File: src/rtl/mac_sequencer.sv
// Sequences a shared MAC through a square matrix-vector product y = M*v, one row per result.
// Optional build macro MAC_SEQ_ABORT_EN adds an abort input that cancels a running product.
module mac_sequencer #(
    parameter int DATA_WIDTH = 8,
    parameter int MAX_DIM    = 8,
    parameter int DIM_WIDTH  = 4,
    parameter int ADDR_WIDTH = 6
) (
    input  logic                  clk,
    input  logic                  rst,
    input  logic                  start,
    input  logic [DIM_WIDTH-1:0]  dim,
    output logic [ADDR_WIDTH-1:0] mat_addr,
    output logic [DIM_WIDTH-1:0]  vec_addr,
    output logic                  mem_rd,
    output logic                  mac_en,
    output logic                  mac_retro,
    input  logic [DATA_WIDTH-1:0] mac_out,
    output logic [DATA_WIDTH-1:0] res_data,
    output logic [DIM_WIDTH-1:0]  res_row,
    output logic                  res_valid,
    input  logic                  res_ready,
`ifdef MAC_SEQ_ABORT_EN
    input  logic                  abort,
`endif
    output logic                  busy,
    output logic                  done,
    output logic                  err
);

    typedef enum logic [2:0] {
        S_IDLE  = 3'd0,
        S_CLEAR = 3'd1,
        S_FETCH = 3'd2,
        S_WAIT  = 3'd3,
        S_OUT   = 3'd4,
        S_DONE  = 3'd5
    } state_t;

    state_t                state_r;
    logic [DIM_WIDTH-1:0]  n_r;
    logic [DIM_WIDTH-1:0]  row_r;
    logic [DIM_WIDTH-1:0]  col_r;
    logic [ADDR_WIDTH-1:0] base_r;
    logic [ADDR_WIDTH-1:0] mat_addr_r;
    logic [DIM_WIDTH-1:0]  vec_addr_r;
    logic                  mem_rd_r;
    logic                  mac_en_r;
    logic                  mac_retro_r;
    logic [DIM_WIDTH-1:0]  res_row_r;
    logic                  res_valid_r;
    logic                  busy_r;
    logic                  done_r;
    logic                  err_r;
    logic                  abort_pend_r;

    logic                  abort_s;
    logic                  abort_hit_s;
    logic                  dim_ok_s;
    logic                  last_col_s;
    logic                  last_row_s;
    logic [DIM_WIDTH-1:0]  next_col_s;

`ifdef MAC_SEQ_ABORT_EN
    assign abort_s = abort;
`else
    assign abort_s = 1'b0;
`endif

    assign abort_hit_s = abort_s && (state_r != S_IDLE);
    assign dim_ok_s    = (dim != {DIM_WIDTH{1'b0}}) && (dim <= DIM_WIDTH'(MAX_DIM));
    assign last_col_s  = (col_r == (n_r - DIM_WIDTH'(1)));
    assign last_row_s  = (row_r == (n_r - DIM_WIDTH'(1)));
    assign next_col_s  = col_r + DIM_WIDTH'(1);

    // Control FSM with all outputs registered; mac_en trails mem_rd to line up with read data
    always_ff @(posedge clk or negedge rst) begin
        if (!rst) begin
            state_r      <= S_IDLE;
            n_r          <= {DIM_WIDTH{1'b0}};
            row_r        <= {DIM_WIDTH{1'b0}};
            col_r        <= {DIM_WIDTH{1'b0}};
            base_r       <= {ADDR_WIDTH{1'b0}};
            mat_addr_r   <= {ADDR_WIDTH{1'b0}};
            vec_addr_r   <= {DIM_WIDTH{1'b0}};
            mem_rd_r     <= 1'b0;
            mac_en_r     <= 1'b0;
            mac_retro_r  <= 1'b0;
            res_row_r    <= {DIM_WIDTH{1'b0}};
            res_valid_r  <= 1'b0;
            busy_r       <= 1'b0;
            done_r       <= 1'b0;
            err_r        <= 1'b0;
            abort_pend_r <= 1'b0;
        end else begin
            err_r       <= 1'b0;
            done_r      <= 1'b0;
            mac_retro_r <= 1'b0;
            mem_rd_r    <= 1'b0;
            // An abort suppresses the trailing enable so it never overlaps the clear cycle
            mac_en_r    <= mem_rd_r && !abort_hit_s;
            if (abort_hit_s) begin
                state_r      <= S_CLEAR;
                abort_pend_r <= 1'b1;
                mac_retro_r  <= 1'b1;
                res_valid_r  <= 1'b0;
                col_r        <= {DIM_WIDTH{1'b0}};
                busy_r       <= 1'b1;
            end else begin
                case (state_r)
                    S_IDLE: begin
                        if (start && dim_ok_s) begin
                            n_r         <= dim;
                            row_r       <= {DIM_WIDTH{1'b0}};
                            col_r       <= {DIM_WIDTH{1'b0}};
                            base_r      <= {ADDR_WIDTH{1'b0}};
                            mac_retro_r <= 1'b1;
                            busy_r      <= 1'b1;
                            state_r     <= S_CLEAR;
                        end else if (start) begin
                            err_r <= 1'b1;
                        end else begin
                            busy_r <= 1'b0;
                        end
                    end
                    S_CLEAR: begin
                        if (abort_pend_r) begin
                            abort_pend_r <= 1'b0;
                            busy_r       <= 1'b0;
                            state_r      <= S_IDLE;
                        end else begin
                            col_r      <= {DIM_WIDTH{1'b0}};
                            mat_addr_r <= base_r;
                            vec_addr_r <= {DIM_WIDTH{1'b0}};
                            mem_rd_r   <= 1'b1;
                            state_r    <= S_FETCH;
                        end
                    end
                    S_FETCH: begin
                        if (last_col_s) begin
                            col_r   <= {DIM_WIDTH{1'b0}};
                            state_r <= S_WAIT;
                        end else begin
                            col_r      <= next_col_s;
                            mat_addr_r <= base_r + ADDR_WIDTH'(next_col_s);
                            vec_addr_r <= next_col_s;
                            mem_rd_r   <= 1'b1;
                        end
                    end
                    S_WAIT: begin
                        res_valid_r <= 1'b1;
                        res_row_r   <= row_r;
                        state_r     <= S_OUT;
                    end
                    S_OUT: begin
                        if (res_ready && last_row_s) begin
                            res_valid_r <= 1'b0;
                            done_r      <= 1'b1;
                            state_r     <= S_DONE;
                        end else if (res_ready) begin
                            res_valid_r <= 1'b0;
                            row_r       <= row_r + DIM_WIDTH'(1);
                            base_r      <= base_r + ADDR_WIDTH'(n_r);
                            mac_retro_r <= 1'b1;
                            state_r     <= S_CLEAR;
                        end else begin
                            res_valid_r <= 1'b1;
                        end
                    end
                    S_DONE: begin
                        busy_r  <= 1'b0;
                        state_r <= S_IDLE;
                    end
                    default: begin
                        res_valid_r  <= 1'b0;
                        busy_r       <= 1'b0;
                        abort_pend_r <= 1'b0;
                        state_r      <= S_IDLE;
                    end
                endcase
            end
        end
    end

    assign mat_addr  = mat_addr_r;
    assign vec_addr  = vec_addr_r;
    assign mem_rd    = mem_rd_r;
    assign mac_en    = mac_en_r;
    assign mac_retro = mac_retro_r;
    // The MAC holds its sum while in OUT, so the result is taken straight from it while valid
    assign res_data  = res_valid_r ? mac_out : {DATA_WIDTH{1'b0}};
    assign res_row   = res_row_r;
    assign res_valid = res_valid_r;
    assign busy      = busy_r;
    assign done      = done_r;
    assign err       = err_r;

endmodule

File: config.mk
export PLATFORM = asap7
export DESIGN_NAME = mac_sequencer
export DESIGN_NICKNAME = d
export VERILOG_FILES = /design/src/rtl/mac_sequencer.sv
export SDC_FILE = /design/constraint.sdc
export NUM_CORES = 1
export LEC_CHECK = 0
export BUFFER_PORTS_ARGS = -buffer_cell BUFx3_ASAP7_75t_R
export CORE_MARGIN = 1
export CORE_UTILIZATION = 55
export CORNER = WC
export DETAILED_ROUTE_END_ITERATION = 10
export PLACE_DENSITY = 0.86
export SLEW_MARGIN = 0
export SYNTH_ARGS = -nofsm -noshare
export SYNTH_HDL_FRONTEND = slang
export SYNTH_SLANG_ARGS = --single-unit
File: constraint.sdc
# times in ps, capacitances in fF
create_clock -name clk -period 650 [get_ports clk]
set_input_delay 97.5 -clock clk [delete_from_list [all_inputs] [get_ports clk]]
set_output_delay 97.5 -clock clk [all_outputs]
set_load 0.5 [all_outputs]
==> results of run 1 <==
[cells in the mapped netlist, types with 2 or more instances]
| master | number | share of area |
|---|---|---|
| AND2x2_ASAP7_75t_R | 23 | 0.052 |
| AND3x1_ASAP7_75t_R | 9 | 0.020 |
| AND4x1_ASAP7_75t_R | 5 | 0.013 |
| AO211x2_ASAP7_75t_R | 3 | 0.018 |
| AO21x1_ASAP7_75t_R | 17 | 0.038 |
| AO221x1_ASAP7_75t_R | 2 | 0.0075 |
| AO22x1_ASAP7_75t_R | 2 | 0.0067 |
| AO32x1_ASAP7_75t_R | 5 | 0.015 |
| AOI211x1_ASAP7_75t_R | 2 | 0.0090 |
| AOI21x1_ASAP7_75t_R | 4 | 0.012 |
| BUFx2_ASAP7_75t_R | 13 | 0.024 |
| BUFx3_ASAP7_75t_R | 5 | 0.011 |
| DFFASRHQNx1_ASAP7_75t_R | 42 | 0.41 |
| FAx1_ASAP7_75t_R | 4 | 0.021 |
| INVx1_ASAP7_75t_R | 47 | 0.053 |
| MAJx2_ASAP7_75t_R | 2 | 0.0067 |
| NAND2x1_ASAP7_75t_R | 14 | 0.031 |
| NOR2x1_ASAP7_75t_R | 9 | 0.020 |
| OA211x2_ASAP7_75t_R | 8 | 0.024 |
| OA21x2_ASAP7_75t_R | 15 | 0.039 |
| OAI21x1_ASAP7_75t_R | 11 | 0.033 |
| OAI22x1_ASAP7_75t_R | 2 | 0.0075 |
| OR2x2_ASAP7_75t_R | 4 | 0.0090 |
| OR3x1_ASAP7_75t_R | 7 | 0.016 |
| OR4x1_ASAP7_75t_R | 2 | 0.0052 |
| XNOR2x1_ASAP7_75t_R | 5 | 0.022 |
| XNOR2x2_ASAP7_75t_R | 8 | 0.033 |
| XOR2x2_ASAP7_75t_R | 7 | 0.029 |
[worst reg2reg max path, delay by kind of cell (launching register included)]
family,cells,stage delay (ps)
DFF,1,152
and+or+nand+nor,2,122
xor gates and xnor gates,2,102
AOI/OAI and AO/OA,2,93
buffers and inverters,1,63
[worst paths after layout]
check	from	to	slack (ps)	depth (start not counted)
max in group asynchronous	rst	n_r[2]$_DFFE_PN0P_	557	1
min	rst	col_r[0]$_DFFE_PN0P_	34	1
min reg2reg	mem_rd$_DFF_PN0_	mac_en$_DFF_PN0_	71	1
max reg2reg	n_r[0]$_DFFE_PN0P_	base_r[5]$_DFFE_PN0P_	96	7
max	n_r[0]$_DFFE_PN0P_	base_r[5]$_DFFE_PN0P_	96	7
min in group clk	dim[2]	n_r[2]$_DFFE_PN0P_	37	2
[sequential cells by signal, summed over array words and instances, names as in the netlist, 3 cells and up]
| name | flops |
|---|---|
| res_row | 4 |
| row_r | 4 |
| mat_addr | 6 |
| col_r | 4 |
| state_r | 3 |
| n_r | 4 |
| base_r | 6 |
| vec_addr | 4 |
[placed cells by master (no fill, tap or decap)]
master                   Yosys  routed
OA221x2_ASAP7_75t_R          1       1
AOI211x1_ASAP7_75t_R         2       2
AND4x1_ASAP7_75t_R           5       5
TIEHIx1_ASAP7_75t_R          1      42
OAI21x1_ASAP7_75t_R         11      11
OR3x1_ASAP7_75t_R            7       7
AO21x1_ASAP7_75t_R          17      17
XOR2x2_ASAP7_75t_R           7       7
AO221x1_ASAP7_75t_R          2       2
INVx1_ASAP7_75t_R           47      47
BUFx2_ASAP7_75t_R           13      10
DFFASRHQNx1_ASAP7_75t_R     42      42
AO32x1_ASAP7_75t_R           5       5
OAI22x1_ASAP7_75t_R          2       2
MAJx2_ASAP7_75t_R            2       2
INVx3_ASAP7_75t_R            0       1
AND3x1_ASAP7_75t_R           9       9
AOI21x1_ASAP7_75t_R          4       4
OR2x2_ASAP7_75t_R            4       4
OA211x2_ASAP7_75t_R          8       8
OR4x1_ASAP7_75t_R            2       2
AO22x1_ASAP7_75t_R           2       2
XNOR2x2_ASAP7_75t_R          8       8
NAND2x1_ASAP7_75t_R         14      14
BUFx3_ASAP7_75t_R            5      44
BUFx6f_ASAP7_75t_R           1       1
XNOR2x1_ASAP7_75t_R          5       5
OA21x2_ASAP7_75t_R          15      15
INVx4_ASAP7_75t_R            1       1
OR5x1_ASAP7_75t_R            1       1
FAx1_ASAP7_75t_R             4       4
AND2x2_ASAP7_75t_R          23      23
BUFx8_ASAP7_75t_R            0       1
NOR2x1_ASAP7_75t_R           9       9
AO211x2_ASAP7_75t_R          3       3
[per-stage QoR]
step | utilization | hold slack (ps)
3_5_place_dp | 0.6695 | 72.92
3_3_place_gp | 0.6695 | 71.81
5_1_grt | 0.6785 | 31.59
4_1_cts | 0.6785 | 36.26
6_report | 0.6785 | 33.95
2_1_floorplan | - | 69.25
[logic make-up after synthesis]
group | share of synthesized area
fa+ha+maj | 0.02765
flops | 0.4081
buf+inv | 0.09417
compound gates | 0.2156
xor+xnor | 0.08408
simple gates | 0.1693
other cells | 0.001121
[cell type report]
cell class | count | area, sq um | area share
Clock buffer | 6 | 0.5395 | 0.01173
Clock inverter | 1 | 0.07290 | 0.001585
Inverter | 48 | 2.143 | 0.04659
Multi-Input combinational cell | 172 | 19.38 | 0.4212
Sequential cell | 42 | 15.92 | 0.3461
Tap cell | 60 | 1.750 | 0.03803
Tie cell | 42 | 1.837 | 0.03994
Timing Repair Buffer | 50 | 4.359 | 0.09477
[power by group through the flow]
stage	Combinational (mW)	Sequential [mW]	Clock [mW]
floorplan	0.187	0.101	0
global placement	0.214	0.108	0
detailed placement	0.217	0.109	0
CTS	0.218	0.107	0.0298
global route	0.228	0.109	0.0317
finish	0.217	0.107	0.0296
[per-layer routing]
| layer | up-vias | track usage | routed length (um) | part of all wire |
|---|---|---|---|---|
| M4 | 26 | 0.02328 | 81 | 0.12 |
| M6 | 0 | 0 | 0 | 0 |
| M2 | 1465 | 0.1783 | 238 | 0.35 |
| M1 | 1018 | - | - | - |
| M7 | - | 0 | 0 | 0 |
| M3 | 179 | 0.1551 | 338 | 0.50 |
| M5 | 0 | 0.02037 | 19 | 0.028 |
==> impl_results.rst, run 1 <==
.. list-table::
   :header-rows: 1

   * - Metric
     - Value
   * - Worst path slowest cell
     - DFFASRHQNx1_ASAP7_75t_R
   * - Number of global-route vias before repair
     - 2380
   * - Post-place instance area
     - between 40 and 50 sq um
   * - Number of design-rule violations left by the first detailed-router iteration
     - 17
   * - Max incr delay on CP
     - roughly 150 ps
   * - Worst Path Max Fanout
     - 15
   * - Synth-to-Final Area Change
     - 17.90%
   * - Aggregate global-route resource usage
     - 0.07719
   * - Die outline width
     - around 10 um
   * - Post-route cell area
     - approximately 46 sq um
   * - Global route total overflow
     - 0
   * - Worst Path Class, Setup
     - flip-flop to flip-flop
   * - Post-CTS setup buffer count
     - 0
   * - Period utilization
     - 0.8519
   * - Critical path required time
     - 707 ps
   * - Kind of end point of the critical path
     - flip-flop
   * - Fraction of registers with async set/reset
     - 1.000
   * - Ys flop type
     - DFFASRHQNx1_ASAP7_75t_R
   * - CTS tree
     - done
   * - Setup repair after global routing missed its margin
     - no
   * - Final critical delay including setup and external delays
     - approximately 550 ps
   * - Number of H-tree levels
     - 2
   * - Final Hold Viols
     - 0
   * - Clock insertion delay at the later pin of the skew report
     - approximately 80 ps
   * - Setup Slack @ Placement
     - approximately 100 ps
   * - Worst-case setup margin in the final layout
     - a little under 100 ps
   * - Via count
     - about 2700
   * - Final Total Pwr
     - approximately 0.35 mW
   * - Number of nets with antenna violations after routing
     - 0
   * - CTS resizes
     - 0
   * - Number of CTS-inserted buffers
     - 5
   * - Post-cts hold buffer count
     - 0
   * - Sequential fraction of design power
     - 0.303
   * - Clock network fraction of total power
     - 0.084
   * - Maximum operating frequency
     - 1.806 GHz
   * - Data arrival time of the critical path
     - 611 ps
   * - Effective utilization at floorplan
     - 0.5755
   * - Worst IR drop on VDD
     - 1.956 mV
   * - Measured slew at the worst slew-check pin
     - ~200 ps
   * - Pin count of the biggest net entering global routing
     - 43
   * - Clock skew
     - 8.236 ps
   * - Number of setup violations in the final report
     - 0
   * - Mean post-synth cell area
     - 0.1384 sq um
   * - Standby leakage power
     - 462.5 nW
   * - Part of the power in combinational logic
     - 0.613
   * - Port Buf Inserts
     - 44
   * - CTS root buffer
     - BUFx2_ASAP7_75t_R
   * - Max_cap viols
     - 0
   * - Mean number of vias per cell
     - 6.385
   * - Switching Power
     - between 0.1 and 0.15 mW
   * - Placed cell count
     - between 400 and 500
   * - Filler Cell Count
     - 352
   * - Worst Hold Class
     - input port to asynchronous set/reset pin
   * - Rows
     - 30
   * - Yosys Warn Count
     - 1
   * - Final weighted congestion in routability-driven placement
     - roughly 0.53
   * - Count of state elements after synthesis
     - between 40 and 50
   * - Fraction of layout instances using a drive strength above 1
     - 0.3573
   * - Number of sinks on the clock net
     - 42
   * - Count of buffer and inverter cells on the critical path
     - 1
   * - Worst relative slew slack
     - 0.3861
   * - Die Footprint
     - 108.6 sq um
   * - Net total in the final layout
     - roughly 380
   * - Unique masters post-synth
     - 33
   * - Sw Ratio
     - 0.4107
   * - Placed wire-length estimate
     - between 500 and 600 um
   * - Result of the run
     - finished, final reports clean
   * - Global-route wire length before repair
     - 1.096 mm
   * - DR WL/cell
     - 1.608 um
   * - Area of the core region
     - 67.80 sq um
   * - Internal power
     - around 0.21 mW
   * - Sequential share of the synthesized area
     - 0.4081
   * - Cells traversed along the worst timing path
     - AND3x1 > XNOR2x1 > XNOR2x2 > AOI211x1 > BUFx6f > AND4x1 > AO21x1
   * - Total power per unit cell area
     - around 7700 nW/um^2
   * - Cell count after synthesis
     - between 200 and 300
   * - Max Transition Viols Final
     - 0
   * - Die outline height
     - 10.42 um
   * - Inserted Diodes
     - 0
   * - Layout Cells excl Fill
     - between 400 and 500
   * - Sum Neg Setup Slack
     - 0 ps
   * - Crit start category
     - flip-flop
   * - DR pass1 iterations
     - 4
   * - CP top delay family
     - flip-flops
   * - Num ports
     - between 40 and 50
   * - CTS max path bufs
     - 2
   * - Netlist Area Pre-Place
     - approximately 40 sq um
   * - Routed wire length
     - a little under 700 um
   * - Count of unresolved DRC violations after routing
     - 0
   * - Clock transition at the register clock pins on the worst setup and hold paths after CTS
     - about 55 ps
No activity file was read; power rests on OpenSTA's default activity.
==> run 2, diff against run 1 <==
--- a/config.mk
+++ b/config.mk
@@ -6,6 +6,7 @@
 export NUM_CORES = 1
 export LEC_CHECK = 0
 export BUFFER_PORTS_ARGS = -buffer_cell BUFx3_ASAP7_75t_R
+export CORE_ASPECT_RATIO = 1.2
 export CORE_MARGIN = 1
 export CORE_UTILIZATION = 55
 export CORNER = WC
==> impl_results.rst, run 2 (same netlist as run 1, synthesis figures left out) <==
.. list-table::
   :header-rows: 1

   * - Metric
     - Value
   * - Kind of end point of the critical path
     - flip-flop
   * - Setup Slack @ Placement
     - 114.8 ps (+11.48 ps)
   * - Number of H-tree levels
     - 2 (unchanged)
   * - Measured slew at the worst slew-check pin
     - 197.7 ps (+1.257 ps)
   * - Number of setup violations in the final report
     - 0 (unchanged)
   * - Maximum operating frequency
     - 1.842 GHz (+2.0%)
   * - Aggregate global-route resource usage
     - 0.08112 (+0.003925)
   * - Global route total overflow
     - 0 (unchanged)
   * - Worst Hold Class
     - input port to asynchronous set/reset pin
   * - Final weighted congestion in routability-driven placement
     - 0.5175 (-2.0%)
   * - Number of global-route vias before repair
     - 2463 (+3.5%)
   * - Die Footprint
     - 108.8 sq um (+0.13%)
   * - Max incr delay on CP
     - 136 ps (-16 ps)
   * - DR WL/cell
     - 1.589 um (-1.2%)
   * - Number of sinks on the clock net
     - 42 (unchanged)
   * - Worst Path Class, Setup
     - flip-flop to flip-flop
   * - Inserted Diodes
     - 0 (unchanged)
   * - Routed wire length
     - 680 um (+0.44%)
   * - Total power per unit cell area
     - 7666 nW/um^2 (-0.26%)
   * - DR pass1 iterations
     - 3 (-1)
   * - Critical path required time
     - 709 ps (+2 ps)
   * - Synth-to-Final Area Change
     - 18.35%
   * - Number of CTS-inserted buffers
     - 5 (unchanged)
   * - Num ports
     - 45 (unchanged)
   * - Final Hold Viols
     - 0 (unchanged)
   * - Worst-case setup margin in the final layout
     - 107.2 ps (+10.97 ps)
   * - Mean number of vias per cell
     - 6.273 (-1.7%)
   * - Die outline height
     - 11.23 um (+7.7%)
   * - Post-cts hold buffer count
     - 0 (unchanged)
   * - Port Buf Inserts
     - 44 (unchanged)
   * - Crit start category
     - flip-flop
   * - Count of buffer and inverter cells on the critical path
     - 2 (+1)
   * - Sum Neg Setup Slack
     - 0 ps (unchanged)
   * - Data arrival time of the critical path
     - 601 ps (-9 ps)
   * - Max Transition Viols Final
     - 0 (unchanged)
   * - Fraction of layout instances using a drive strength above 1
     - 0.3591 (+0.001775)
   * - Result of the run
     - finished, final reports clean
   * - Worst IR drop on VDD
     - 2.029 mV (+3.7%)
   * - Number of nets with antenna violations after routing
     - 0 (unchanged)
   * - Post-CTS setup buffer count
     - 0 (unchanged)
   * - Net total in the final layout
     - 381 (unchanged)
   * - CTS tree
     - done
   * - Die outline width
     - 9.688 um (-7.0%)
   * - Period utilization
     - 0.8350 (-0.01688)
   * - Via count
     - 2685 (-0.11%)
   * - Critical path depth in cells
     - 9 (+2)
   * - Area of the core region
     - 67.84 sq um (about the same)
   * - Effective utilization at floorplan
     - 0.5751 (about the same)
   * - Final critical delay including setup and external delays
     - 542.8 ps (-10.97 ps)
   * - Worst Path Max Fanout
     - 7 (-8)
   * - Standby leakage power
     - 461.3 nW (-0.24%)
   * - Max_cap viols
     - 0 (unchanged)
   * - Top library cells by usage in the layout, fill and taps aside
     - INVx1_ASAP7_75t_R (47), BUFx3_ASAP7_75t_R (44), DFFASRHQNx1_ASAP7_75t_R (42), TIEHIx1_ASAP7_75t_R (42), AND2x2_ASAP7_75t_R (23)
   * - Global-route wire length before repair
     - 1.124 mm (+2.6%)
   * - Most common library cell in the layout ignoring fill and taps
     - INVx1_ASAP7_75t_R
   * - Rows
     - 33 (+10%)
   * - Count of unresolved DRC violations after routing
     - 0 (unchanged)
   * - Utilization after layout
     - 0.6806 (+0.002141)
   * - Clock insertion delay at the later pin of the skew report
     - 83 ps (+3 ps)
   * - Critical path launch point
     - col_r[1]$_DFFE_PN0P_
   * - Clock transition at the register clock pins on the worst setup and hold paths after CTS
     - 63 ps (+8 ps)
   * - Placed wire-length estimate
     - 538.3 um (+1.1%)
   * - Clock skew
     - 10.29 ps (+2.058 ps)
   * - CTS resizes
     - 0 (unchanged)
   * - CTS max path bufs
     - 2 (unchanged)
   * - Number of design-rule violations left by the first detailed-router iteration
     - 36 (+19)
   * - R2R depth
     - 9 (+2)
   * - Pin count of the biggest net entering global routing
     - 43 (unchanged)
   * - Worst path slowest cell
     - DFFASRHQNx1_ASAP7_75t_R
   * - CTS root buffer
     - BUFx2_ASAP7_75t_R
   * - Setup repair after global routing missed its margin
     - no
   * - CP top delay family
     - XOR/XNOR gates
   * - Cells traversed along the worst timing path
     - XOR2x2 > INVx1 > FAx1 > INVx1 > FAx1 > XNOR2x2 > AND2x2 > XNOR2x2 > AO21x1
   * - Worst relative slew slack
     - 0.3821 (-0.003929)
   * - Origin of the critical flop-to-flop path
     - col_r[1]$_DFFE_PN0P_
run 2: cell types whose count changed in the layout (fill, tap and decap cells not counted):
cell,delta
BUFx2_ASAP7_75t_R,+1
BUFx6f_ASAP7_75t_R,-1
INVx3_ASAP7_75t_R,+1
run 2: through the flow:
step	area, sq um	power [mW]	cells	hold slack, ps
after floorplan	40.81	0.2884	323	69.25
after global placement	45.49	0.3203	420	73.88
after detailed placement	45.49	0.3242	420	73.68
after CTS	46.17	0.3546	428	33.27
after global routing	46.17	0.3698	428	28.53
final	46.17	0.3540	428	33.15
run 2: per-layer routing:
layer / track usage / routed length, um
M7: 0 / 0
M2: 0.1850 / 242
M3: 0.1677 / 349
M6: 0 / 0
M4: 0.02410 / 68
M5: 0.01920 / 19
run 2: path summary, 6_finish.rpt:
path                                           end  slack [ps]
max in group asynchronous   res_row[2]$_DFFE_PN0P_         558
hold reg to reg                   mac_en$_DFF_PN0_          70
hold / removal             vec_addr[2]$_DFFE_PN0P_          33
min in group clk                n_r[1]$_DFFE_PN0P_          35
setup / recovery           mat_addr[3]$_DFFE_PN0P_         107
setup reg to reg           mat_addr[3]$_DFFE_PN0P_         107
run 2: report_power, final:
| group | internal, mW | switching [mW] |
|---|---|---|
| Clock | 0.0113 | 0.0200 |
| Combinational | 0.111 | 0.101 |
| Sequential | 0.0855 | 0.0248 |
| Total | 0.208 | 0.146 |
run 2: worst register-to-register path, stage by stage (launching register included):
cell and delay (ps):
DFFASRHQNx1_ASAP7_75t_R 136, XOR2x2_ASAP7_75t_R 70, INVx1_ASAP7_75t_R 20, FAx1_ASAP7_75t_R 51, INVx1_ASAP7_75t_R 35, FAx1_ASAP7_75t_R 43, XNOR2x2_ASAP7_75t_R 67, AND2x2_ASAP7_75t_R 31
XNOR2x2_ASAP7_75t_R 43, AO21x1_ASAP7_75t_R 27
run 2: layout make-up:
cell class / instances / area, sq um
Inverter: 48 / 2.143
Multi-Input combinational cell: 172 / 19.38
Sequential cell: 42 / 15.92
Clock inverter: 2 / 0.1458
Tap cell: 66 / 1.925
Fill cell: 353 / 21.67
Timing Repair Buffer: 50 / 4.287
Tie cell: 42 / 1.837
Clock buffer: 6 / 0.5395
==> run 3, diff against run 2 <==
==> constraint.sdc (replaced) <==
# times in ps, capacitances in fF
create_clock -name clk -period 510 [get_ports clk]
set_input_delay 76.5 -clock clk [delete_from_list [all_inputs] [get_ports clk]]
set_output_delay 76.5 -clock clk [all_outputs]
set_load 0.5 [all_outputs]
==> impl_results.rst, run 3 (same netlist as run 1, synthesis figures left out) <==
.. list-table::
   :header-rows: 1

   * - Metric
     - Value
   * - Setup repair after global routing missed its margin
     - no
   * - Final weighted congestion in routability-driven placement
     - 0.5499 (+6.3%)
   * - R2R depth
     - 8 (-1)
   * - Number of sinks on the clock net
     - 42 (unchanged)
   * - Inserted Diodes
     - 0 (unchanged)
   * - Origin of the critical flop-to-flop path
     - col_r[0]$_DFFE_PN0P_
   * - Post-cts hold buffer count
     - 0 (unchanged)
   * - Number of CTS-inserted buffers
     - 5 (unchanged)
   * - Clock insertion delay at the later pin of the skew report
     - 81 ps (-2 ps)
   * - CTS root buffer
     - BUFx2_ASAP7_75t_R
   * - CTS tree
     - done
   * - Worst path slowest cell
     - DFFASRHQNx1_ASAP7_75t_R
   * - Post-route cell area
     - 47.46 sq um (+2.8%)
   * - Worst relative slew slack
     - 0.4073 (+0.02512)
   * - Area of the core region
     - 67.84 sq um (unchanged)
   * - Cells traversed along the worst timing path
     - BUFx2 > OR3x1 > NAND2x1 > FAx1 > XNOR2x2 > AND2x2 > XNOR2x2 > AO21x1
   * - Max incr delay on CP
     - 106 ps (-30 ps)
   * - Die Footprint
     - 108.8 sq um (unchanged)
   * - Final Total Pwr
     - 0.4693 mW (+33%)
   * - Number of global-route vias before repair
     - 2529 (+2.7%)
   * - Placed wire-length estimate
     - 538.2 um (about the same)
   * - Sum of M4 wire segment lengths after detailed routing
     - 72 um (+5.9%)
   * - Worst-case setup margin in the final layout
     - 19.02 ps (-88.23 ps)
   * - Die outline width
     - 9.688 um (unchanged)
   * - Critical path depth in cells
     - 8 (-1)
   * - Num ports
     - 45 (unchanged)
   * - Measured slew at the worst slew-check pin
     - 189.7 ps (-8.038 ps)
   * - Net total in the final layout
     - 396 (+3.9%)
   * - Period utilization
     - 0.9627 (+0.1277)
   * - Worst Hold Class
     - input port to flip-flop
   * - Clock skew
     - 8.786 ps (-1.509 ps)
   * - Max_cap viols
     - 0 (unchanged)
   * - Worst Hold Path Cells
     - 2
   * - Filler Cell Count
     - 367 (+4.0%)
   * - Mean number of vias per cell
     - 6.215 (-0.93%)
   * - Post-place instance area
     - 46.52 sq um (+2.3%)
   * - Standby leakage power
     - 486.1 nW (+5.4%)
   * - Via count
     - 2747 (+2.3%)
   * - Routed wire length
     - 676 um (-0.59%)
   * - Result of the run
     - finished, final reports clean
   * - Kind of end point of the critical path
     - flip-flop
   * - Maximum operating frequency
     - 2.037 GHz (+11%)
   * - Critical register-to-register path endpoint
     - mat_addr[3]$_DFFE_PN0P_
   * - Reg2reg setup slack
     - 19 ps (-88 ps)
   * - Worst Path Class, Setup
     - flip-flop to flip-flop
   * - Effective utilization at floorplan
     - 0.5751 (unchanged)
   * - DR WL/cell
     - 1.529 um (-3.7%)
   * - Data arrival time of the critical path
     - 548 ps (-53 ps)
   * - Number of nets with antenna violations after routing
     - 0 (unchanged)
   * - Count of unresolved DRC violations after routing
     - 0 (unchanged)
   * - Startpoint of the worst hold path
     - dim[2]
   * - CTS max path bufs
     - 2 (unchanged)
   * - Routed wl M3
     - 350 um (+0.29%)
   * - Top library cells by usage in the layout, fill and taps aside
     - INVx1_ASAP7_75t_R (47), BUFx3_ASAP7_75t_R (46), DFFASRHQNx1_ASAP7_75t_R (42), TIEHIx1_ASAP7_75t_R (42)
   * - Count of buffer and inverter cells on the critical path
     - 1 (-1)
   * - Die outline height
     - 11.23 um (unchanged)
   * - Sum Neg Setup Slack
     - 0 ps (unchanged)
   * - Number of H-tree levels
     - 2 (unchanged)
   * - Hold endpoint
     - n_r[2]$_DFFE_PN0P_
   * - Port Buf Inserts
     - 44 (unchanged)
   * - Top layer used by detailed routing
     - M5
   * - Global route total overflow
     - 0 (unchanged)
   * - Pin count of the biggest net entering global routing
     - 43 (unchanged)
   * - Max Transition Viols Final
     - 0 (unchanged)
   * - Wl on M2
     - 233 um (-3.7%)
   * - Setup Slack @ Placement
     - 15.09 ps (-99.69 ps)
   * - Worst Path Max Fanout
     - 9 (+2)
   * - Most common library cell in the layout ignoring fill and taps
     - INVx1_ASAP7_75t_R
   * - Synth-to-Final Area Change
     - 21.64%
   * - Number of setup violations in the final report
     - 0 (unchanged)
   * - CP top delay family
     - simple AND/OR/NAND/NOR gates
   * - Cell seen most often among critical-path stages
     - XNOR2x2_ASAP7_75t_R
   * - Critical path required time
     - 567 ps (-142 ps)
   * - Number of design-rule violations left by the first detailed-router iteration
     - 76 (+110%)
   * - Layout Cells excl Fill
     - 442 (+3.3%)
   * - Clock transition at the register clock pins on the worst setup and hold paths after CTS
     - 57 ps (-7 ps)
   * - Final Hold Viols
     - 0 (unchanged)
   * - Placed cell count
     - 433 (+3.1%)
   * - Global-route wire length before repair
     - 1.142 mm (+1.6%)
   * - Total power per unit cell area
     - 9888 nW/um^2 (+29%)
   * - Aggregate global-route resource usage
     - 0.08207 (+0.0009488)
   * - Rows
     - 33 (unchanged)
   * - Crit start category
     - flip-flop
   * - Worst IR drop on VDD
     - 2.527 mV (+25%)
   * - Final critical delay including setup and external delays
     - 491.0 ps (-51.78 ps)
   * - Fraction of layout instances using a drive strength above 1
     - 0.3830 (+0.02386)
   * - DR pass1 iterations
     - 4 (+1)
-- run 3: cell types whose count changed in the layout (fill, tap and decap cells not counted) --
cell,delta
BUFx2_ASAP7_75t_R,+12
BUFx10_ASAP7_75t_R,+2
BUFx3_ASAP7_75t_R,+2
INVx3_ASAP7_75t_R,-2
BUFx6f_ASAP7_75t_R,+1
BUFx8_ASAP7_75t_R,-1
-- run 3: per-stage QoR --
stage | hold slack, ps | utilization
CTS | 12.68 | 0.6972
floorplan | 48.25 | -
detailed placement | 73.42 | 0.6858
finish | 14.86 | 0.6995
global route | 5.352 | 0.6995
global placement | 72.32 | 0.6858
-- run 3: power by group --
part	switching, mW	total [mW]	internal [mW]
registers	0.0196	0.129	0.109
logic	0.144	0.296	0.151
clock network	0.0239	0.0447	0.0207
total	0.188	0.469	0.281
-- run 3: area by class of cell --
type                       count  area [sq um]  area share
clock buffer                   7        0.7727     0.01628
inverter                      48         2.143     0.04516
multi-input combinational    172         19.38      0.4083
sequential                    42         15.92      0.3355
tap                           66         1.925     0.04055
tie                           42         1.837     0.03871
timing repair buffer          65         5.482      0.1155
-- run 3: what timing repair did --
| item | in CTS | in global routing |
|---|---|---|
| setup endpoints to repair | 0 | 2 |
| setup buffers | 0 | 2 |
| resized for setup | 0 | 1 |
-- run 3: worst max path at each step --
stage | to | slack [ps] | from
final | mat_addr[3]$_DFFE_PN0P_ | 19 | col_r[0]$_DFFE_PN0P_
after floorplan | mat_addr[3]$_DFFE_PN0P_ | 3 | col_r[1]$_DFFE_PN0P_
after detailed placement | mat_addr[3]$_DFFE_PN0P_ | 15 | col_r[0]$_DFFE_PN0P_
after global routing | mat_addr[3]$_DFFE_PN0P_ | 5 | col_r[1]$_DFFE_PN0P_
after global placement | row_r[3]$_DFFE_PN0P_ | 27 | n_r[0]$_DFFE_PN0P_
after CTS | mat_addr[3]$_DFFE_PN0P_ | 10 | col_r[0]$_DFFE_PN0P_
-- run 3: worst reg2reg max path, stage by stage, from the launching register on --
cell and delay [ps]:
DFFASRHQNx1_ASAP7_75t_R 106, BUFx2_ASAP7_75t_R 55, OR3x1_ASAP7_75t_R 73, NAND2x1_ASAP7_75t_R 47
FAx1_ASAP7_75t_R 42, XNOR2x2_ASAP7_75t_R 47, AND2x2_ASAP7_75t_R 30, XNOR2x2_ASAP7_75t_R 42
AO21x1_ASAP7_75t_R 27
-- run 3: per-layer routing --
layer  vias up  GRT usage
M1        1047          -
M2        1519     0.1810
M3         156     0.1698
M4          25    0.02837
M5           0    0.02194
M6           0          0
M7           -          0
